This design was run with a modified .lib file in place of the original IHP SG13G2 PDK's. Gate delays, capacitances and power were changed (see the excerpt below), so these are not the results of the original IHP SG13G2. The PDK's .lef, .gds and wire RC files are unchanged.

<file path="src/rtl/fetch_unit_if.sv">
// Instruction-memory request/response and decode-handoff bundle of the fetch unit.
// master is the fetch side; slave is the imem plus decode side.
interface fetch_unit_if #(
    parameter int XLEN = 32
);
    logic            imem_req;
    logic [XLEN-1:0] imem_addr;
    logic            imem_gnt;
    logic            imem_rvalid;
    logic [31:0]     imem_rdata;
    logic            id_valid;
    logic            id_ready;
    logic [31:0]     id_instr;
    logic [XLEN-1:0] id_pc;
    logic [7:0]      id_op;

    modport master (
        output imem_req,
        output imem_addr,
        input  imem_gnt,
        input  imem_rvalid,
        input  imem_rdata,
        output id_valid,
        input  id_ready,
        output id_instr,
        output id_pc,
        output id_op
    );

    modport slave (
        input  imem_req,
        input  imem_addr,
        output imem_gnt,
        output imem_rvalid,
        output imem_rdata,
        input  id_valid,
        output id_ready,
        input  id_instr,
        input  id_pc,
        input  id_op
    );
endinterface

</file>
<file path="src/rtl/fetch_unit.sv">
// Fetch front end: credit-limited imem requests, small instruction FIFO, redirect flush.
// FETCH_PERF_EN adds perf_fetched / perf_dropped counters.
module fetch_unit #(
    parameter int              XLEN      = 32,
    parameter logic [XLEN-1:0] RESET_PC  = '0,
    parameter int              BUF_DEPTH = 2,
    parameter int              MAX_OUTST = 4
) (
    input  logic            clock,
    input  logic            reset,
    input  logic            redirect,
    input  logic [XLEN-1:0] redirect_pc,
`ifdef FETCH_PERF_EN
    output logic [31:0]     perf_fetched,
    output logic [31:0]     perf_dropped,
`endif
    fetch_unit_if.master    bus
);
    localparam int PW = $clog2(BUF_DEPTH);
    localparam int OW = $clog2(MAX_OUTST + 1);
    localparam int CW = $clog2(MAX_OUTST + BUF_DEPTH + 1);

    typedef struct packed {
        logic [XLEN-1:0] pc;
        logic [31:0]     instr;
    } entry_t;

    entry_t          fifo [BUF_DEPTH];
    entry_t          head;
    logic [PW-1:0]   wptr, rptr;
    logic [PW:0]     count;
    logic [XLEN-1:0] fetch_pc, resp_pc, target;
    logic [OW-1:0]   inflight, discard, inflight_nx;
    logic [CW-1:0]   live, credit;
    logic            req, gnt_fire, drop, push, pop, valid;

    assign target = redirect_pc & ~XLEN'(3);

    // Requests already marked for discard no longer hold a FIFO credit.
    assign live   = CW'(inflight) - CW'(discard);
    assign credit = live + CW'(count);
    assign req    = !reset && !redirect
                  && (credit < CW'(BUF_DEPTH))
                  && (inflight < OW'(MAX_OUTST));

    assign gnt_fire    = req && bus.imem_gnt;
    assign drop        = bus.imem_rvalid && (discard != '0);
    assign push        = bus.imem_rvalid && (discard == '0);
    assign valid       = !reset && (count != '0);
    assign pop         = valid && bus.id_ready;
    assign inflight_nx = inflight + OW'(gnt_fire) - OW'(bus.imem_rvalid);

    assign bus.imem_req  = req;
    assign bus.imem_addr = fetch_pc;

    assign head         = fifo[rptr];
    assign bus.id_valid = valid;
    assign bus.id_instr = valid ? head.instr : '0;
    assign bus.id_pc    = valid ? head.pc : '0;
    assign bus.id_op    = valid ? head.instr[31:24] : '0;

    always_ff @(posedge clock) begin
        if (reset) begin
            fetch_pc <= RESET_PC;
            resp_pc  <= RESET_PC;
            inflight <= '0;
            discard  <= '0;
            wptr     <= '0;
            rptr     <= '0;
            count    <= '0;
        end else begin
            inflight <= inflight_nx;
            if (redirect) begin
                fetch_pc <= target;
                resp_pc  <= target;
                discard  <= inflight_nx;
                wptr     <= '0;
                rptr     <= '0;
                count    <= '0;
            end else begin
                if (gnt_fire)
                    fetch_pc <= fetch_pc + XLEN'(4);
                if (drop)
                    discard <= discard - OW'(1);
                if (push) begin
                    wptr    <= wptr + PW'(1);
                    resp_pc <= resp_pc + XLEN'(4);
                end
                if (pop)
                    rptr <= rptr + PW'(1);
                count <= count + (PW+1)'(push) - (PW+1)'(pop);
            end
        end
    end

    always_ff @(posedge clock) begin
        if (!reset && !redirect && push)
            fifo[wptr] <= '{pc: resp_pc, instr: bus.imem_rdata};
    end

`ifdef FETCH_PERF_EN
    // Redirect drops whatever is buffered and not popped, plus the word returning now.
    always_ff @(posedge clock) begin
        if (reset) begin
            perf_fetched <= '0;
            perf_dropped <= '0;
        end else begin
            if (pop)
                perf_fetched <= perf_fetched + 32'd1;
            if (redirect)
                perf_dropped <= perf_dropped + 32'(count) - 32'(pop)
                              + 32'(bus.imem_rvalid);
            else if (drop)
                perf_dropped <= perf_dropped + 32'd1;
        end
    end
`endif

    a_rvalid_tracked: assert property (
        @(posedge clock) disable iff (reset)
        !(bus.imem_rvalid && inflight == '0)
    );
endmodule

</file>
<file path="src/flat_wrapper.sv">
// flat-port wrapper written by rule: the top's interface ports become plain ports
module fetch_unit_flat 
#(
    parameter int              XLEN      = 32,
    parameter logic [XLEN-1:0] RESET_PC  = '0,
    parameter int              BUF_DEPTH = 2,
    parameter int              MAX_OUTST = 4
)
  (clock, reset, redirect, redirect_pc, bus_imem_req, bus_imem_addr, bus_imem_gnt, bus_imem_rvalid, bus_imem_rdata, bus_id_valid, bus_id_ready, bus_id_instr, bus_id_pc, bus_id_op);
  fetch_unit_if #(.XLEN(XLEN)) bus_i ();
  input  logic clock;
  input  logic reset;
  input  logic redirect;
  input  logic [XLEN-1:0] redirect_pc;
  output wire logic [$bits(bus_i.imem_req)-1:0] bus_imem_req;
  output wire logic [$bits(bus_i.imem_addr)-1:0] bus_imem_addr;
  input wire logic [$bits(bus_i.imem_gnt)-1:0] bus_imem_gnt;
  input wire logic [$bits(bus_i.imem_rvalid)-1:0] bus_imem_rvalid;
  input wire logic [$bits(bus_i.imem_rdata)-1:0] bus_imem_rdata;
  output wire logic [$bits(bus_i.id_valid)-1:0] bus_id_valid;
  input wire logic [$bits(bus_i.id_ready)-1:0] bus_id_ready;
  output wire logic [$bits(bus_i.id_instr)-1:0] bus_id_instr;
  output wire logic [$bits(bus_i.id_pc)-1:0] bus_id_pc;
  output wire logic [$bits(bus_i.id_op)-1:0] bus_id_op;
  assign bus_imem_req = bus_i.imem_req;
  assign bus_imem_addr = bus_i.imem_addr;
  assign bus_i.imem_gnt = bus_imem_gnt;
  assign bus_i.imem_rvalid = bus_imem_rvalid;
  assign bus_i.imem_rdata = bus_imem_rdata;
  assign bus_id_valid = bus_i.id_valid;
  assign bus_i.id_ready = bus_id_ready;
  assign bus_id_instr = bus_i.id_instr;
  assign bus_id_pc = bus_i.id_pc;
  assign bus_id_op = bus_i.id_op;
  fetch_unit #(.XLEN(XLEN), .RESET_PC(RESET_PC), .BUF_DEPTH(BUF_DEPTH), .MAX_OUTST(MAX_OUTST)) u_core (.clock(clock), .reset(reset), .redirect(redirect), .redirect_pc(redirect_pc), .bus(bus_i));
endmodule
</file>
<file path="config.mk">
export PLATFORM = ihp-sg13g2
export DESIGN_NAME = fetch_unit_flat
export DESIGN_NICKNAME = d
export VERILOG_FILES = /design/src/rtl/fetch_unit_if.sv /design/src/rtl/fetch_unit.sv /design/src/flat_wrapper.sv
export SDC_FILE = /design/constraint.sdc
export NUM_CORES = 1
export LEC_CHECK = 0
export ABC_AREA = 1
export BUFFER_PORTS_ARGS = -buffer_cell sg13g2_buf_2
export CELL_PAD_IN_SITES_DETAIL_PLACEMENT = 0
export CELL_PAD_IN_SITES_GLOBAL_PLACEMENT = 1
export CORE_ASPECT_RATIO = 0.7
export CORE_UTILIZATION = 48
export CTS_CLUSTER_DIAMETER = 100
export DETAILED_ROUTE_END_ITERATION = 7
export LIB_FILES = /design/modified/sg13g2_stdcell_typ_1p20V_25C.lib
export PLACE_DENSITY_LB_ADDON = 0.1
export SLEW_MARGIN = 25
export SYNTH_ARGS = -nofsm -noshare
export SYNTH_HDL_FRONTEND = slang
export SYNTH_SLANG_ARGS = --single-unit
</file>
<file path="constraint.sdc">
create_clock -name clock -period 6.32 [get_ports clock]
set_input_delay 1.264 -clock clock [delete_from_list [all_inputs] [get_ports clock]]
set_output_delay 1.264 -clock clock [all_outputs]
set_load 0.01 [all_outputs]
</file>
<file path="ihp-sg13g2_excerpts/config.mk">
# Some lines of ihp-sg13g2/config.mk
# A value set with ?= is a default, which the design's own settings replace.
export DONT_USE_CELLS += \
sg13g2_lgcp_1 \
sg13g2_sighold \
sg13g2_slgcp_1 \
sg13g2_dfrbp_2
export MIN_ROUTING_LAYER    ?= Metal2
export MAX_ROUTING_LAYER    ?= Metal5
</file>
<file path="ihp-sg13g2_excerpts/tech.lef">
# Some lines of ihp-sg13g2/lef/sg13g2_tech.lef
LAYER Metal1
  TYPE ROUTING ;
  DIRECTION HORIZONTAL ;
  PITCH 0.42 ;
  WIDTH 0.16 ;
END Metal1
LAYER Metal2
  TYPE ROUTING ;
  DIRECTION VERTICAL ;
  PITCH 0.48 ;
  WIDTH 0.20 ;
END Metal2
LAYER Metal3
  TYPE ROUTING ;
  DIRECTION HORIZONTAL ;
  PITCH 0.42 ;
  WIDTH 0.20 ;
END Metal3
LAYER Metal4
  TYPE ROUTING ;
  DIRECTION VERTICAL ;
  PITCH 0.48 ;
  WIDTH 0.20 ;
END Metal4
LAYER Metal5
  TYPE ROUTING ;
  DIRECTION HORIZONTAL ;
  PITCH 0.42 ;
  WIDTH 0.20 ;
END Metal5
# Some lines of ihp-sg13g2/lef/sg13g2_stdcell.lef
SITE CoreSite
  CLASS CORE ;
  SIZE 0.48 BY 3.78 ;
END CoreSite
</file>
<file path="ihp-sg13g2_excerpts/setRC.tcl">
# Some lines of ihp-sg13g2/setRC.tcl
# kohm/um and pF/um, for estimates until the routed wires are extracted.
set_layer_rc -layer Metal2 -resistance 2.53519E-03 -capacitance 1.69121E-04
set_layer_rc -layer Metal3 -resistance 1.54329E-03 -capacitance 1.82832E-04
set_layer_rc -layer Metal4 -resistance 6.31424E-04 -capacitance 1.66454E-04
set_layer_rc -layer Metal5 -resistance 6.84051E-04 -capacitance 8.57431E-05
set_wire_rc -signal -resistance 2.07259E-03 -capacitance 1.73072E-04
set_wire_rc -clock -resistance 2.48603E-03 -capacitance 1.44812E-04
</file>
<file path="ihp-sg13g2_excerpts/modified/cells.lib">
/* Modified .lib (not the original IHP SG13G2 values) */
/* An excerpt, not the whole library; the values are the modified ones that the flow read. Cells:
   for some kinds of gate, the type with the most instances after synthesis (run 1). Some cells of
   the worst setup path after layout (run 1) are included. Some of that path's arcs have their delay
   table, with only the index points near the path's slews and loads. Of an arc's conditions, only
   those that set its delay on the path are kept. The other tables are samples, cut to their first
   index points. Everything else is left out. */
/* /design/modified/sg13g2_stdcell_typ_1p20V_25C.lib (modified) */
library (sg13g2_stdcell_typ_1p20V_25C) {
  delay_model : table_lookup;
  capacitive_load_unit (1,pf);
  leakage_power_unit : "1pW";
  time_unit : "1ns";
  voltage_unit : "1V";
  nom_voltage : 1.2;
  power_lut_template (POWER_7x7ds1) {
    variable_1 : input_transition_time;
    variable_2 : total_output_net_capacitance;
  }
  lu_table_template (TIMING_DELAY_7x7ds1) {
    variable_1 : input_net_transition;
    variable_2 : total_output_net_capacitance;
  }
  power_lut_template (passive_POWER_7x1ds1) {
    variable_1 : input_transition_time;
  }
  cell (sg13g2_a21o_1) {
    area : 12.7008;
    cell_leakage_power : 188.372;
    pin (X) {
      direction : "output";
      function : "((A1*A2)+B1)";
      timing () {
        related_pin : "A1";
        timing_sense : positive_unate;
        timing_type : combinational;
        cell_rise (TIMING_DELAY_7x7ds1) {
          index_1 ("0.0186, 0.0966, 0.174");
          index_2 ("0.001, 0.0234");
          values ( \
            "0.0734995, 0.137829", \
            "0.106145, 0.170588", \
            "0.129281, 0.194745" \
          );
        }
      }
    }
    pin (A1) {
      direction : "input";
      capacitance : 0.00366873;
    }
    pin (A2) {
      direction : "input";
      capacitance : 0.00378991;
    }
    pin (B1) {
      direction : "input";
      capacitance : 0.0035527;
    }
  }
  cell (sg13g2_buf_1) {
    area : 7.2576;
    cell_leakage_power : 120.246;
    pin (X) {
      direction : "output";
      function : "A";
      timing () {
        related_pin : "A";
        timing_sense : positive_unate;
        timing_type : combinational;
        cell_rise (TIMING_DELAY_7x7ds1) {
          index_1 ("0.0966, 0.174, 0.3294, 0.6408");
          index_2 ("0.001, 0.0234, 0.039, 0.0648, 0.108");
          values ( \
            "0.0788256, 0.141767, 0.183231, 0.251455, 0.365773", \
            "0.0985986, 0.16224, 0.203626, 0.271965, 0.386129", \
            "0.126263, 0.192569, 0.233877, 0.301907, 0.415938", \
            "0.163453, 0.236558, 0.277511, 0.345455, 0.459062" \
          );
        }
      }
    }
    pin (A) {
      direction : "input";
      capacitance : 0.00262553;
    }
  }
  cell (sg13g2_buf_2) {
    area : 9.072;
    pin (X) {
      direction : "output";
      function : "A";
      timing () {
        related_pin : "A";
        timing_sense : positive_unate;
        timing_type : combinational;
        cell_rise (TIMING_DELAY_7x7ds1) {
          index_1 ("0.0186, 0.0966");
          index_2 ("0.001, 0.0468");
          values ( \
            "0.0532649, 0.119892", \
            "0.088833, 0.156487" \
          );
        }
      }
    }
    pin (A) {
      direction : "input";
      capacitance : 0.00303834;
    }
  }
  cell (sg13g2_dfrbpq_1) {
    area : 48.9888;
    cell_leakage_power : 786.195;
    pin (Q) {
      direction : "output";
      function : "IQ";
      timing () {
        related_pin : "CLK";
        timing_sense : non_unate;
        timing_type : rising_edge;
        cell_rise (TIMING_DELAY_7x7ds1) {
          index_1 ("0.0186, 0.0966, 0.174");
          index_2 ("0.001, 0.0234");
          values ( \
            "0.135991, 0.192754", \
            "0.168678, 0.225941", \
            "0.19101, 0.248168" \
          );
        }
      }
    }
    pin (CLK) {
      direction : "input";
      capacitance : 0.00299125;
      internal_power () {
        rise_power (passive_POWER_7x1ds1) {
          index_1 ("0.0186, 0.0966");
          values ( \
            "0.0156865, 0.0151379" \
          );
        }
      }
    }
    pin (D) {
      direction : "input";
      capacitance : 0.00153319;
    }
    pin (RESET_B) {
      direction : "input";
      capacitance : 0.00549359;
    }
    ff (IQ,IQN) {
      clear : "RESET_B'";
      clocked_on : "CLK";
      next_state : "D";
    }
  }
  cell (sg13g2_inv_1) {
    area : 5.4432;
    cell_leakage_power : 73.0837;
    pin (Y) {
      direction : "output";
      function : "!(A)";
      timing () {
        related_pin : "A";
        timing_sense : negative_unate;
        timing_type : combinational;
        cell_rise (TIMING_DELAY_7x7ds1) {
          index_1 ("0.0186, 0.0966");
          index_2 ("0.001, 0.0234, 0.039, 0.0648");
          values ( \
            "0.0201534, 0.083199, 0.125574, 0.195525", \
            "0.0390367, 0.124831, 0.168895, 0.239072" \
          );
        }
      }
    }
    pin (A) {
      direction : "input";
      capacitance : 0.00355564;
    }
  }
  cell (sg13g2_mux2_1) {
    area : 18.144;
    cell_leakage_power : 428.63;
    pin (X) {
      direction : "output";
      function : "(!S*A0)+(S*A1)";
      timing () {
        related_pin : "A0";
        timing_sense : positive_unate;
        timing_type : combinational;
        cell_rise (TIMING_DELAY_7x7ds1) {
          index_1 ("0.0186, 0.0966, 0.174");
          index_2 ("0.001, 0.0234, 0.039");
          values ( \
            "0.0738744, 0.139909, 0.181417", \
            "0.107082, 0.173428, 0.215026", \
            "0.12968, 0.196861, 0.238592" \
          );
        }
      }
    }
    pin (A0) {
      direction : "input";
      capacitance : 0.00286397;
    }
    pin (A1) {
      direction : "input";
      capacitance : 0.00297115;
    }
    pin (S) {
      direction : "input";
      capacitance : 0.00520182;
    }
  }
  cell (sg13g2_nand2_1) {
    area : 7.2576;
    cell_leakage_power : 129.993;
    pin (Y) {
      direction : "output";
      function : "!(A*B)";
      timing () {
        related_pin : "B";
        timing_sense : negative_unate;
        timing_type : combinational;
        cell_fall (TIMING_DELAY_7x7ds1) {
          index_1 ("0.0186, 0.0966, 0.174");
          index_2 ("0.001, 0.0234, 0.039");
          values ( \
            "0.0259451, 0.0948495, 0.141976", \
            "0.0441739, 0.122144, 0.169851", \
            "0.0547387, 0.145306, 0.195361" \
          );
        }
      }
      internal_power () {
        related_pin : "B";
        rise_power (POWER_7x7ds1) {
          index_1 ("0.0186, 0.0966, 0.174");
          index_2 ("0.001, 0.0234, 0.039");
          values ( \
            "0.00299231, 0.00321864, 0.00318078", \
            "0.0027583, 0.00300982, 0.00301779", \
            "0.00293676, 0.00291522, 0.00297214" \
          );
        }
      }
    }
    pin (A) {
      direction : "input";
      capacitance : 0.00343426;
    }
    pin (B) {
      direction : "input";
      capacitance : 0.00354396;
    }
  }
  cell (sg13g2_nor2_2) {
    area : 10.8864;
    cell_leakage_power : 167.52;
    pin (Y) {
      direction : "output";
      function : "!(A+B)";
      timing () {
        related_pin : "A";
        timing_sense : negative_unate;
        timing_type : combinational;
        cell_rise (TIMING_DELAY_7x7ds1) {
          index_1 ("0.0186, 0.0966");
          index_2 ("0.001, 0.0234");
          values ( \
            "0.0425462, 0.114699", \
            "0.0677463, 0.14785" \
          );
        }
      }
    }
    pin (A) {
      direction : "input";
      capacitance : 0.00748628;
    }
    pin (B) {
      direction : "input";
      capacitance : 0.00722957;
    }
  }
  cell (sg13g2_o21ai_1) {
    area : 9.072;
    cell_leakage_power : 181.095;
    pin (Y) {
      direction : "output";
      function : "!((A1+A2)*B1)";
      timing () {
        related_pin : "B1";
        timing_sense : negative_unate;
        timing_type : combinational;
        when : "(!A1 * A2)";
        cell_fall (TIMING_DELAY_7x7ds1) {
          index_1 ("0.0186, 0.0966, 0.174");
          index_2 ("0.001, 0.0234");
          values ( \
            "0.0201515, 0.0827779", \
            "0.0338703, 0.108837", \
            "0.0411553, 0.131114" \
          );
        }
      }
      internal_power () {
        related_pin : "B1";
        rise_power (POWER_7x7ds1) {
          index_1 ("0.0186, 0.0966");
          index_2 ("0.001, 0.0234");
          values ( \
            "0.0025029, 0.00326191", \
            "0.00227624, 0.00291308" \
          );
        }
      }
    }
    pin (A1) {
      direction : "input";
      capacitance : 0.00472017;
    }
    pin (A2) {
      direction : "input";
      capacitance : 0.00467684;
    }
    pin (B1) {
      direction : "input";
      capacitance : 0.00449348;
    }
  }
  cell (sg13g2_or2_1) {
    area : 9.072;
    cell_leakage_power : 202.215;
    pin (X) {
      direction : "output";
      function : "(A+B)";
      timing () {
        related_pin : "A";
        timing_sense : positive_unate;
        timing_type : combinational;
        cell_rise (TIMING_DELAY_7x7ds1) {
          index_1 ("0.0186, 0.0966, 0.174");
          index_2 ("0.001, 0.0234, 0.039");
          values ( \
            "0.035511, 0.0770748, 0.104438", \
            "0.0589242, 0.100818, 0.128214", \
            "0.0740231, 0.116464, 0.143835" \
          );
        }
      }
    }
    pin (A) {
      direction : "input";
      capacitance : 0.00249344;
    }
    pin (B) {
      direction : "input";
      capacitance : 0.00232009;
    }
  }
  cell (sg13g2_tiehi) {
    area : 7.2576;
    cell_leakage_power : 85.3572;
    pin (L_HI) {
      direction : "output";
      function : "1";
    }
  }
  cell (sg13g2_xnor2_1) {
    area : 14.5152;
    cell_leakage_power : 194.767;
    pin (Y) {
      direction : "output";
      function : "!(A^B)";
      timing () {
        related_pin : "A";
        timing_sense : non_unate;
        timing_type : combinational;
        cell_rise (TIMING_DELAY_7x7ds1) {
          index_1 ("0.0186, 0.0966");
          index_2 ("0.001, 0.0234");
          values ( \
            "0.0353575, 0.12117", \
            "0.0532596, 0.142079" \
          );
        }
      }
    }
    pin (A) {
      direction : "input";
      capacitance : 0.00798294;
    }
    pin (B) {
      direction : "input";
      capacitance : 0.0072254;
    }
  }
}
</file>
(results with the modified .lib)
# After elaboration in Yosys (flattened, before gate mapping)
# Memory sizes are Yosys's and may differ from the RTL's. A register that Yosys moved wholly into a read port is not among the register bits.
# Index checks and enable logic that the tools add are counted.
# Widths: inputs -> output; s select.
[word_totals]
ff_bits = 74
mem_bits_rw = 128
inputBits = 70
memories = 1
[classes]
add_sub_neg = 11
order_cmp = 2
mux = 13
reduce_logical = 18
[memory_table]
columns = ["name", "depth", "word_bits", "rd", "rd_clocked_by_memory_dff", "write_ports", "line", "source"]
rows = [
  ["u_core.fifo", 2, 64, 1, 1, 1, "fetch_unit.sv:28", "entry_t fifo [BUF_DEPTH];"],
]
[ops]
columns = ["cell", "n"]
rows = [
  ["$mux 32", 6],
  ["$add 32x3->32 const B", 2],
  ["$logic_and 1x1->1", 9],
  ["$mux 8", 1],
  ["$reduce_bool 2->1", 4],
  ["$mux 3", 2],
  ["$mux 1", 4],
  ["$add 3x1->3", 1],
  ["$add 3x2->3", 1],
  ["$logic_not 3->1", 1],
  ["$lt 3x2->1 const B", 1],
  ["$lt 3x3->1 const B", 1],
  ["$reduce_bool 3->1", 1],
  ["$sub 3x1->3", 1],
  ["$sub 3x1->3 const B", 1],
  ["$sub 3x3->3", 1],
  ["$add 1x1->1 const B", 2],
  ["$add 2x1->2", 1],
  ["$logic_not 1->1", 2],
  ["$reduce_or 2->1", 1],
  ["$sub 2x1->2", 1],
]

# Depth between registers and ports, before layout
# Gate-level depths: netlist (run 1).
[depth]
depth_word = 9
mapped_depth = 21

# Worst setup path before layout (run 1)
# No wires, ideal clock.
[synth_path]
path_kind = "input to output"
start = "input reset"
end = "output bus_id_op[0]"
t_arrival_ps = 1928
t_required_ps = 5056
path_slack_ps = 3128
stages = 8
path_buffers = 3
path_cell_list = "inv_1 -> o21ai_1 -> inv_1 -> buf_1 -> buf_1 -> nand2_1 -> inv_1 -> buf_1"
[synth_via]
elab_chain_len = 3
[synth_lines]
columns = ["element", "line", "source"]
rows = [
  ["start, declared", "flat_wrapper.sv:12", "input logic reset;"],
  ["$logic_not 1->1", "fetch_unit.sv:49", "assign valid = !reset && (count != '0);"],
  ["$logic_and 1x1->1", "fetch_unit.sv:49", ""],
  ["named net bus_id_valid", "flat_wrapper.sv:20", "output wire logic [$bits(bus_i.id_valid)-1:0] bus_id_valid;"],
  ["$mux 8", "fetch_unit.sv:60", "assign bus.id_op = valid ? head.instr[31:24] : '0;"],
  ["end, declared", "flat_wrapper.sv:24", "output wire logic [$bits(bus_i.id_op)-1:0] bus_id_op;"],
]
# The timed path passes the listed nets, and every way through them passes these cells.

# Worst setup path after layout (run 1)
[layout_path]
start = "input reset"
end = "output bus_id_pc[17]"
[layout_via]
elab_chain_len = 3
[layout_lines]
columns = ["element", "line", "source"]
rows = [
  ["$logic_not 1->1", "fetch_unit.sv:49", ""],
  ["$logic_and 1x1->1", "fetch_unit.sv:49", ""],
  ["$mux 32", "fetch_unit.sv:59", "assign bus.id_pc = valid ? head.pc : '0;"],
  ["end, declared", "flat_wrapper.sv:23", "output wire logic [$bits(bus_i.id_pc)-1:0] bus_id_pc;"],
]
# Every way passes these cells.

# Use of the excerpt's cells after synthesis (run 1)
[synth_cell_usage]
columns = ["cell", "n", "area_um2"]
rows = [
  ["nand2_1", 326, 2366.0],
  ["inv_1", 271, 1475.1],
  ["o21ai_1", 216, 1959.6],
  ["dfrbpq_1", 195, 9552.8],
  ["buf_1", 74, 537.1],
  ["mux2_1", 62, 1124.9],
  ["xnor2_1", 16, 232.2],
  ["a21o_1", 12, 152.4],
  ["nor2_2", 11, 119.8],
  ["buf_2", 2, 18.1],
  ["or2_1", 1, 9.1],
  ["tiehi", 1, 7.3],
  ["types not in the excerpt (16)", 150, 1424.3],
  ["total", 1337, 18978.6],
]

# Worst setup path after layout (run 1), arc by arc
# With extracted wires. A load is pins plus wire; the timer also models wire resistance, so a delay can differ from the table's value at that load.
[layout_launch]
path_kind = "input to output"
input_arrival_ns = 1.2640
[layout_arcs]
columns = ["cell", "pins", "edges", "input_wire_delay_ns", "input_transition_ns", "load_pF", "arc_delay_ns", "out_arrival_ns"]
rows = [
  ["buf_2", "A -> X", "fall -> fall", 0.0001, 0.0002, 0.0374, 0.0949, 1.3590],
  ["inv_1", "A -> Y", "fall -> rise", 0.0013, 0.0658, 0.0362, 0.1438, 1.5041],
  ["o21ai_1", "B1 -> Y", "rise -> fall", 0.0003, 0.1503, 0.0077, 0.0644, 1.5688],
  ["inv_1", "A -> Y", "fall -> rise", 0.0001, 0.0498, 0.0335, 0.1274, 1.6963],
  ["buf_1", "A -> X", "rise -> rise", 0.0008, 0.1391, 0.0424, 0.2026, 1.8997],
  ["buf_1", "A -> X", "rise -> rise", 0.0010, 0.1692, 0.0437, 0.2144, 2.1150],
  ["buf_1", "A -> X", "rise -> rise", 0.0010, 0.1743, 0.0309, 0.1821, 2.2982],
  ["buf_1", "A -> X", "rise -> rise", 0.0004, 0.1257, 0.0426, 0.2000, 2.4986],
  ["nand2_1", "B -> Y", "rise -> fall", 0.0011, 0.1699, 0.0058, 0.0736, 2.5733],
  ["inv_1", "A -> Y", "fall -> rise", 0.0001, 0.0448, 0.0039, 0.0355, 2.6088],
  ["buf_2", "A -> X", "rise -> rise", 0.0000, 0.0278, 0.0140, 0.0763, 2.6852],
]
[layout_path_end]
t_arrival_ns = 2.6854
t_required_ns = 5.0560
path_slack_ns = 2.3706

(results with the modified .lib)
==> results of run 1 <==
Yosys cell counts, types with 5 or more instances:
master,n
a21o_1,12
buf_1,74
dfrbpq_1,195
inv_1,271
mux2_1,62
nand2_1,326
nand2b_1,14
nand3_1,89
nand4_1,20
nor2_1,5
nor2_2,11
nor2b_1,5
o21ai_1,216
xnor2_1,16
area by class of cell:
type,instances,area [um2]
Fill cell,2109,15000
Sequential cell,195,9550
Multi-Input combinational cell,790,7350
Timing Repair Buffer,256,2160
Clock buffer,52,1530
Inverter,273,1490
Tie cell,199,1440
kinds of logic (layout without fill, tap and decap cells):
| family | Yosys count | after routing |
|---|---|---|
| AO/OA/AOI/OAI | 232 | 232 |
| AND/OR/NAND/NOR | 477 | 477 |
| flip-flops | 195 | 195 |
| multiplexers | 62 | 62 |
| XOR/XNOR | 19 | 19 |
| other | 2 | 199 |
| buffers and inverters | 350 | 581 |
critical path: cells and delay by family:
family	cells	cell delay (ns)
buffers and inverters	9	1.27
and+or+nand+nor	1	0.07
AOI/OAI and AO/OA	1	0.06
per-layer routing:
layer	wire length, um	part of all wire [%]	up-vias	GRT usage, %
Metal1	-	-	4978	-
Metal2	19900	54	3819	20.9
Metal3	16900	46	59	15.4
Metal4	215	0.58	2	0
Metal5	7	0.019	-	0
sequential cells by signal, summed over array words and instances, names as in the netlist, named ones only:
| name | flops |
|---|---|
| u_core.discard | 3 |
| u_core.rptr | 1 |
| u_core.fifo | 124 |
| u_core.wptr | 1 |
| u_core.resp_pc | 30 |
| u_core.bus.imem_addr | 30 |
| u_core.inflight | 3 |
| u_core.count | 2 |
power groups by stage:
stage | sequential, uW | clock [uW] | combinational, uW
after floorplan | 2940 | 0 | 443
after global placement | 2960 | 0 | 544
after detailed placement | 2960 | 0 | 553
after CTS | 2940 | 1170 | 557
after global routing | 2960 | 1220 | 616
final | 2940 | 1150 | 554
how the worst min path moves through the flow:
stage / start / to / slack, ns / depth (start not counted)
global route: u_core.fifo[1][51] / u_core.fifo[1][51] / 0.24 / 2
global placement: u_core.fifo[0][52] / u_core.fifo[0][52] / 0.23 / 2
finish: u_core.fifo[0][23] / u_core.fifo[0][23] / 0.24 / 2
detailed placement: u_core.fifo[0][38] / u_core.fifo[0][38] / 0.23 / 2
floorplan: u_core.fifo[0][0] / u_core.fifo[0][0] / 0.22 / 2
CTS: u_core.fifo[1][39] / u_core.fifo[1][39] / 0.24 / 2
per-stage QoR:
| step | std cells | area [um2] |
|---|---|---|
| global placement | 1713 | 22000 |
| global route | 1765 | 23500 |
| floorplan | 1534 | 20400 |
| CTS | 1765 | 23500 |
| detailed placement | 1713 | 22000 |
| finish | 1765 | 23500 |
layout by cell type, fill, tap and decap left out, types with 4 or more instances in the layout:
master      n
a21o_1     12
buf_1      87
buf_16     16
buf_2     172
buf_8      33
dfrbpq_1  195
inv_1     271
mux2_1     62
nand2_1   326
nand2b_1   14
nand3_1    89
nand4_1    20
nor2_1      5
nor2_2     11
nor2b_1     5
o21ai_1   216
tiehi     195
tielo       4
xnor2_1    16
==> metrics.txt, run 1 <==
run status=finished, violations left; violations in the final reports=fanout limit; synthesis-to-finish area growth=24.0%; final hold slack=0.237 ns; worst reg-to-reg setup slack=~3.5 ns; number of buffers inserted to repair setup after CTS=0; gate count after technology mapping=1337; share of synthesized area spent on multiplexers=5.93%; Final ANT Viol Nets=0; die extent in x=between 200 and 300 um; critical-path cell list=buf_2, inv_1, o21ai_1, inv_1, buf_1, buf_1, buf_1, buf_1, nand2_1, inv_1, buf_2; CP max stage cell=buf_1; Area contributors post-synth=dfrbpq_1 (50%), nand2_1 (12%), o21ai_1 (10%), inv_1 (7.8%), mux2_1 (5.9%); hold buffer count at CTS=0; CTS H-tree lvls=5; total congestion overflow=0; setup total negative slack=0 ns; timing startpoint of the critical path=reset; final count of negative-setup-slack endpoints=0; leading register cell type out of synthesis=dfrbpq_1; number of DRC markers after the initial detailed-route iteration=320; DRT Pass-1 Iters=4; unique cell type count in the Yosys netlist=28; clock transition at the registers of the reported paths=roughly 0.030 ns; fraction of layout cells with a size suffix above 1=between 10% and 20%; placement-stage worst setup slack=around 2.3 ns; required time of the critical path=between 5 and 6 ns; final routed wire length divided by cell count=between 20 and 25 um; first-pass GRT wire length=between 50000 and 60000 um; top fanout value on the critical path=8; Final GP Congestion=0.492; reg2reg end=u_core.resp_pc[29]; chip height=201 um; beginning of the worst register-to-register path=u_core.resp_pc[3]; via density per instance=5.02; TritonCTS clock tree=done; endpoints failing hold=0; largest clock skew in the final design=0.0131 ns; Cell Pwr Density=197 nW/um2; proportion of power drawn by the clock network=between 20% and 30%; Peak supply drop=roughly 0.0030 V; slowest stage delay, CP=between 0.2 and 0.25 ns; post-synthesis share of cell area spent on and, or, nand and nor gates=between 20 and 25%; crit path launch type=primary input; final worst setup slack=roughly 2.4 ns; xor-xnor portion of the synthesized cell area=1.45%; Critical Path Sink=bus_id_pc[17]; share of the core filled with cells in the final layout=61.1%; pins over their fanout limit=1; RSZ-0062 raised after global routing=false; Internal Power=approximately 3900 uW; type of the worst setup path=in -> out; via count of the first global-routing pass=around 9400; total standard cell area after synthesis=between 15000 and 20000 um2; total CTS buffers=49; Hold Path Class=reg -> reg; syn_area_per_cell=roughly 14 um2; number of DRC violations after detailed routing=0; total I/O pin count=176; critical path data arrival time=roughly 2.7 ns; Tap Cells=0; part of the total power dissipated in sequential elements=between 60 and 70%; Total Wirelength=roughly 37000 um; Final Slew Violations=0; period utilization=62.5%; Antenna Diode Count=0; Sw Share=between 10% and 20%; number of buffers added on ports=approximately 170; Clock Tree Buf Depth=3; net load switching power=between 700 and 800 uW; Tot GR Track Use=just under 9%; kind of end point of the critical path=output pin; R2R cell count=19; slew margin rel.=between 80% and 90%; leak pwr=between 1.5 and 2 uW; total number of placement rows=43; Clock Latency Late Sink=0.38 ns; dpl hpwl=around 30000 um; combinational family with the most area after synthesis=simple AND/OR/NAND/NOR gates; number of gates given a new drive strength after cts=0; effective utilization at floorplan=approximately 50%; slew of the pin with the lowest slew margin=approximately 0.49 ns; Core Footprint=between 30000 and 40000 um2; overall power of the completed layout=around 4600 uW; routed vias=around 9000; antenna violations before repair=0; compound-gate portion of the synthesized area=between 10% and 20%; buffer type at the clock tree root=buf_8; Yosys warnings=1; Critical Path Most Common Cell=buf_1; sinks on the clock net=a little under 200; flops & latches, synth=between 150 and 200; portion of total power attributed to combinational logic=about an eighth; area share of the leading cell type in the synthesized netlist=between 50 and 60%; largest area contributor in the netlist=dfrbpq_1; highest attainable clock frequency=0.253 GHz; sequential share of the synthesized area=50.3%; post-layout minimum cycle time=around 3.9 ns; number of max-cap violations=0; die outline area=54900 um2; Total Nets Final=roughly 1800; largest net degree at the start of global routing=17
(Power assumes the default switching activity.)
==> inputs of run 2 (changes only) <==
Settings changed: CORE_UTILIZATION 48 to 45.
Clock period 6.32 ns to 3.9 ns, I/O delays scaled along.
(results with the modified .lib)
==> run 2 against run 1 <==
The run still ends with fanout limit unresolved. Total power grew 62%. Utilization shrank 4.5 points. Combinational power grew 62%. Register-to-register slack lost 2.4 ns. Die area grew 5.6%. Critical path type is now reg -> reg. Largest cell class unchanged.
==> metrics.txt, run 2 (synthesized netlist as in run 1, its figures left out) <==
run status=finished, violations left; violations in the final reports=fanout limit; fillcell total=2476 (+17%); period utilization=72.9%; crit path launch type=register; synthesis-to-finish area growth=24.0% (about the same); total congestion overflow=0 (unchanged); first-pass GRT wire length=59400 um (+0.92%); sinks on the clock net=195 (unchanged); Final ANT Viol Nets=0 (unchanged); leak pwr=1.76 uW (+16%); placed cell count=1713 (unchanged); wire length on Metal2=20100 um (+1.2%); top fanout value on the critical path=5 (-3); post-layout minimum cycle time=2.84 ns; register with the most flip-flops=u_core.fifo; proportion of power drawn by the clock network=24.9% (about the same); Final GP Congestion=0.480 (-2.5%); Antenna Diode Count=0 (unchanged); fraction of layout cells with a size suffix above 1=13.5% (+0.057 points); CTS H-tree lvls=5 (unchanged); pins over their fanout limit=1 (unchanged); TritonCTS clock tree=done; RSZ-0062 raised after global routing=false; Total Nets Final=1834 (unchanged); largest clock skew in the final design=0.00699 ns (-0.00609 ns); final non-filler cell area=23500 um2 (about the same); Core Footprint=41600 um2 (+8.0%); Internal Power=6260 uW (+62%); final count of negative-setup-slack endpoints=0 (unchanged); final routed wire length divided by cell count=21.3 um (+1.7%); multi-input combinational cell area=7350 um2 (unchanged); slew of the pin with the lowest slew margin=0.470 ns (-0.0155 ns); Tot GR Track Use=8.61% (-0.32 points); share of the core filled with cells in the final layout=56.5% (-4.5 points); endpoints failing hold=0 (unchanged); number of buffers added on ports=169 (unchanged); Cell Pwr Density=320 nW/um2 (+62%); top layer used by detailed routing=Metal4; dpl hpwl=29900 um (+0.83%); number of gates given a new drive strength after cts=0 (unchanged); effective utilization at floorplan=45.6% (-3.7 points); Total Wirelength=37700 um (+1.7%); slew margin rel.=81.3% (+0.62 points); max FFs per register=124 (unchanged); Peak supply drop=0.00589 V (+100%); total I/O pin count=176 (unchanged); number of DRC violations after detailed routing=0 (unchanged); final hold slack=0.234 ns (-0.00235 ns); number of max-cap violations=0 (unchanged); critical path data arrival time=3.12 ns (+0.43 ns); most common cell after layout, fill and taps aside=nand2_1; buffer type at the clock tree root=buf_8; total number of placement rows=45 (+4.7%); Final Slew Violations=0 (unchanged); Metal3 wire len=17300 um (+2.6%); Sw Share=16.9% (+0.12 points); antenna violations before repair=0 (unchanged); area taken by flip-flops and latches=9550 um2 (unchanged); number of DRC markers after the initial detailed-route iteration=291 (-9.1%); portion of total power attributed to combinational logic=11.9% (about the same); commonest cells after routing, fill and taps aside=nand2_1 (326), inv_1 (271), o21ai_1 (216); length of routed Metal4 wiring=189 um (-12%); die extent in x=280 um (+2.9%); Tap Cells=0 (unchanged); die outline area=58000 um2 (+5.6%); post-detailed-placement cell area=22000 um2 (about the same); non-filler instance count after layout=1765 (unchanged); highest attainable clock frequency=about 0.35 GHz; type of the worst setup path=reg -> reg; clock transition at the registers of the reported paths=0.03 ns (about the same); largest net degree at the start of global routing=17 (unchanged); kind of end point of the critical path=register; Clock Latency Late Sink=0.38 ns (about the same); via count of the first global-routing pass=9398 (-0.37%); number of buffers inserted to repair setup after CTS=0 (unchanged); Hold Path Class=reg -> reg; part of the total power dissipated in sequential elements=63.2% (about the same); total CTS buffers=49 (unchanged); routed vias=8830 (-0.32%); required time of the critical path=4.18 ns (-0.88 ns); Clock Tree Buf Depth=3 (unchanged); setup total negative slack=0 ns (unchanged); chip height=207 um (+2.7%); net load switching power=1280 uW (+63%); hold buffer count at CTS=0 (unchanged); DRT Pass-1 Iters=6 (+2); via density per instance=5.00 (-0.32%)
run 2: cell types whose count changed in the layout (fill, tap and decap cells not counted):
cell   delta
buf_2     +1
buf_1     -1
run 2: per-layer routing:
layer,GRT usage (%),vias to the layer above
Metal5,0,-
Metal4,0,0
Metal3,15.0,49
Metal2,19.9,3802
Metal1,-,4979
run 2: area by class of cell:
| cell class | instances | area share, % |
|---|---|---|
| clock buffers | 52 | 6.51 |
| inverters | 273 | 6.33 |
| multi-input cells | 790 | 31.2 |
| flip-flops and latches | 195 | 40.6 |
| tie cells | 199 | 6.14 |
| repair buffers | 256 | 9.20 |
run 2: metrics by stage:
stage / setup slack [ns] / total power (uW)
finish: 1.06 / 7540
global route: 0.754 / 7780
floorplan: 1.68 / 5480
global placement: 1.11 / 5680
detailed placement: 1.08 / 5700
CTS: 1.07 / 7580
run 2: worst paths after layout:
kind	from	end	slack, ns	cells past startpoint
min reg2reg	u_core.fifo[0][24]	u_core.fifo[0][24]	0.23	2
min	u_core.fifo[0][24]	u_core.fifo[0][24]	0.23	2
max reg2reg	u_core.resp_pc[2]	u_core.resp_pc[31]	1.06	18
max	u_core.resp_pc[2]	u_core.resp_pc[31]	1.06	18
run 2: power by group through the flow:
stage	clock network, uW	registers, uW	logic, uW
floorplan	0	4760	718
global placement	0	4790	887
detailed placement	0	4800	900
CTS	1900	4770	906
global route	1990	4790	999
finish	1870	4770	900
run 2: critical path, stage by stage (launching register included):
cell and delay, ns:
dfrbpq_1 0.21, nand3_1 0.13, nor2_2 0.12, nand3_1 0.13
nor2_2 0.14, nand4_1 0.20, nor2_2 0.14, nand4_1 0.16
nor2_2 0.15, nand4_1 0.19, nor2_2 0.17, nand4_1 0.23
nor2_2 0.17, nand4_1 0.28, nor2_2 0.16, nand3_1 0.07
nand2_1 0.03, nand3_1 0.05, nand2_1 0.03
==> inputs of run 3 (changes only) <==
Settings changed: ABC_AREA 1 to 0, CORE_UTILIZATION 45 to 46.
Clock period 3.9 ns to 3 ns, I/O delays scaled along.
(results with the modified .lib)
==> run 3 against run 2 <==
The run still ends with fanout limit unresolved. Register-to-register slack improved by 0.25 ns. Design area decreased by 4.6%. Total power increased by 24%. Synthesized cell count decreased by 25%. Highest routed layer unchanged. Global-route usage about the same. First-iteration DRC count decreased by 14%. Final cell count decreased by 20%. Clock skew increased by 0.0085 ns. Sequential power increased by 26%. Via count decreased by 16%. Clock power increased by 29%. Sequential cell count unchanged. Largest cell class unchanged.
==> metrics.txt, run 3 <==
Area contributors post-synth=dfrbpq_1 (53%), mux2_1 (13%), a21oi_1 (5.8%), nor2_1 (5.3%), nor2b_1 (3.3%); Final Slew Violations=0 (unchanged); combinational family with the most area after synthesis=simple AND/OR/NAND/NOR gates; non-filler instance count after layout=1416 (-20%); Clock Tree Buf Depth=3 (unchanged); share of synthesized area spent on multiplexers=13.1% (+7.2 points); chip height=201 um (-2.8%); Peak supply drop=0.00576 V (-2.1%); number of max-cap violations=0 (unchanged); CTS H-tree lvls=5 (unchanged); effective utilization at floorplan=47.1% (+1.5 points); antenna violations before repair=0 (unchanged); RSZ-0062 raised after global routing=false; Tap Cells=0 (unchanged); slew of the pin with the lowest slew margin=0.423 ns (-0.0466 ns); hold buffer count at CTS=0 (unchanged); leak pwr=1.60 uW (-9.2%); post-synthesis share of cell area spent on and, or, nand and nor gates=16.8% (-3.3 points); total CTS buffers=49 (unchanged); sinks on the clock net=195 (unchanged); crit path launch type=primary input; sequential share of the synthesized area=52.7% (+2.4 points); syn_area_per_cell=18.0 um2 (+27%); endpoints failing hold=0 (unchanged); CP max stage cell=o21ai_1; number of gates given a new drive strength after cts=0 (unchanged); critical path data arrival time=1.69 ns (-1.43 ns); dpl hpwl=28200 um (-5.7%); dominant cell by count in the synthesized netlist=dfrbpq_1; hold path start=u_core.fifo[1][44]; compound-gate portion of the synthesized area=8.80% (-2.5 points); Synth top cells by count=dfrbpq_1 (195), nor2_1 (133), mux2_1 (131); Final ANT Viol Nets=0 (unchanged); via density per instance=5.26 (+5.2%); Total Nets Final=1485 (-19%); total standard cell area after synthesis=18100 um2 (-4.5%); area share of the leading cell type in the synthesized netlist=52.7% (+2.4 points); post-detailed-placement cell area=20900 um2 (-4.9%); type of the worst setup path=in -> out; Final GP Congestion=0.524 (+9.2%); TritonCTS clock tree=done; number of buffers inserted to repair setup after CTS=0 (unchanged); Cell Pwr Density=418 nW/um2 (+30%); post-layout minimum cycle time=2.29 ns; DRT Pass-1 Iters=4 (-2); first-pass GRT wire length=54300 um (-8.5%); highest attainable clock frequency=around 0.44 GHz; number of buffers added on ports=169 (unchanged); run status=finished, violations left; slowest stage delay, CP=0.21 ns (-0.07 ns); max FFs per register=124 (unchanged); share of the core filled with cells in the final layout=58.4% (+1.9 points); flops & latches, synth=195 (unchanged); Hold Path Class=reg -> reg; unique cell type count in the Yosys netlist=32 (+14%); placed cell count=1364 (-20%); largest net degree at the start of global routing=17 (unchanged); leading register cell type out of synthesis=dfrbpq_1; clock transition at the registers of the reported paths=0.03 ns (about the same); period utilization=around three quarters; register with the most flip-flops=u_core.fifo; largest area contributor in the netlist=dfrbpq_1; routed vias=7449 (-16%); Yosys warnings=1 (unchanged); Core Footprint=38500 um2 (-7.6%); violations in the final reports=fanout limit; number of DRC markers after the initial detailed-route iteration=251 (-14%); Total Wirelength=35500 um (-5.8%); area taken by flip-flops and latches=9550 um2 (unchanged); top fanout value on the critical path=8 (+3); total I/O pin count=176 (unchanged); Antenna Diode Count=0 (unchanged); synthesis-to-finish area growth=23.9% (about the same); critical-path cell list=buf_2, inv_1, o21ai_1, buf_1, buf_1, nor2_1, buf_2; via count of the first global-routing pass=8255 (-12%); buffer type at the clock tree root=buf_8; final routed wire length divided by cell count=25.0 um (+17%); commonest cells after routing, fill and taps aside=dfrbpq_1 (195), tiehi (195), buf_2 (180); slew margin rel.=83.1% (+1.9 points); final count of negative-setup-slack endpoints=0 (unchanged); die extent in x=272 um (-2.9%); setup total negative slack=0 ns (unchanged); multi-input combinational cell area=7690 um2 (+4.6%); fillcell total=2116 (-15%); die outline area=54700 um2 (-5.6%); total congestion overflow=0 (unchanged); number of DRC violations after detailed routing=0 (unchanged); total number of placement rows=43 (-4.4%); xor-xnor portion of the synthesized cell area=3.76% (+2.3 points); required time of the critical path=2.40 ns (-1.78 ns); Tot GR Track Use=8.58% (-0.025 points); timing startpoint of the critical path=reset; gate count after technology mapping=1006 (-25%); largest clock skew in the final design=0.0155 ns (+0.00852 ns); Clock Latency Late Sink=0.38 ns (about the same); fraction of layout cells with a size suffix above 1=16.9% (+3.5 points); pins over their fanout limit=1 (unchanged); beginning of the worst register-to-register path=u_core.count[0]; kind of end point of the critical path=output pin; final non-filler cell area=22500 um2 (-4.6%)
==> run 3: cell types whose count changed in the layout (fill, tap and decap cells not counted), sizes merged, moves of 30 or more <==
cell / previous run / this run
nor2: 16 / 136
a21oi: 3 / 116
nand3: 89 / 24
nor3: 1 / 31
nor2b: 6 / 67
mux2: 62 / 131
o21ai: 216 / 38
inv: 273 / 13
nand2: 327 / 44
==> run 3: layer usage <==
| metal | GRT usage, % | wire (um) | part of all wire (%) |
|---|---|---|---|
| Metal5 | 0 | 0 | 0 |
| Metal3 | 16.1 | 18000 | 51 |
| Metal4 | 0 | 210 | 0.59 |
| Metal2 | 18.3 | 17200 | 49 |
==> run 3: power breakdown <==
group / switching [uW] / internal, uW
Sequential: 190 / 5840
Combinational: 378 / 553
Clock: 863 / 1560
Total: 1430 / 7950
==> run 3: worst paths after layout <==
check	endpoint	cells past startpoint	slack (ns)
max reg2reg	u_core.bus.imem_addr[14]	10	1.31
max	bus_id_instr[31]	7	0.71
min	u_core.fifo[1][44]	2	0.24
min reg2reg	u_core.fifo[1][44]	2	0.24
==> run 3: through the flow <==
step / hold slack [ns] / total power, uW / worst slack, ns
finish: 0.235 / 9380 / 0.706
CTS: 0.238 / 9430 / 0.670
global route: 0.252 / 9660 / 0.543
global placement: 0.228 / 6990 / 0.683
floorplan: 0.222 / 6770 / 0.971
detailed placement: 0.231 / 7000 / 0.671
==> run 3: area by class of cell <==
cell class / instances / share of cell area [%]
Tie cell: 199 / 6.43
Sequential cell: 195 / 42.5
Clock buffer: 52 / 6.82
Multi-Input combinational cell: 704 / 34.2
Timing Repair Buffer: 253 / 9.67
Inverter: 13 / 0.315
==> run 3: worst max-delay path: cells and delay by family <==
kind / cells / cell delay (ns)
compound gates: 1 / 0.21
buf+inv: 5 / 0.74
simple gates: 1 / 0.13
==> run 3: cells by family after synthesis <==
kind of cell / Yosys count
compound gates: 171
simple gates: 355
buf+inv: 105
mux: 131
flops: 195
other cells: 2
xor+xnor: 47
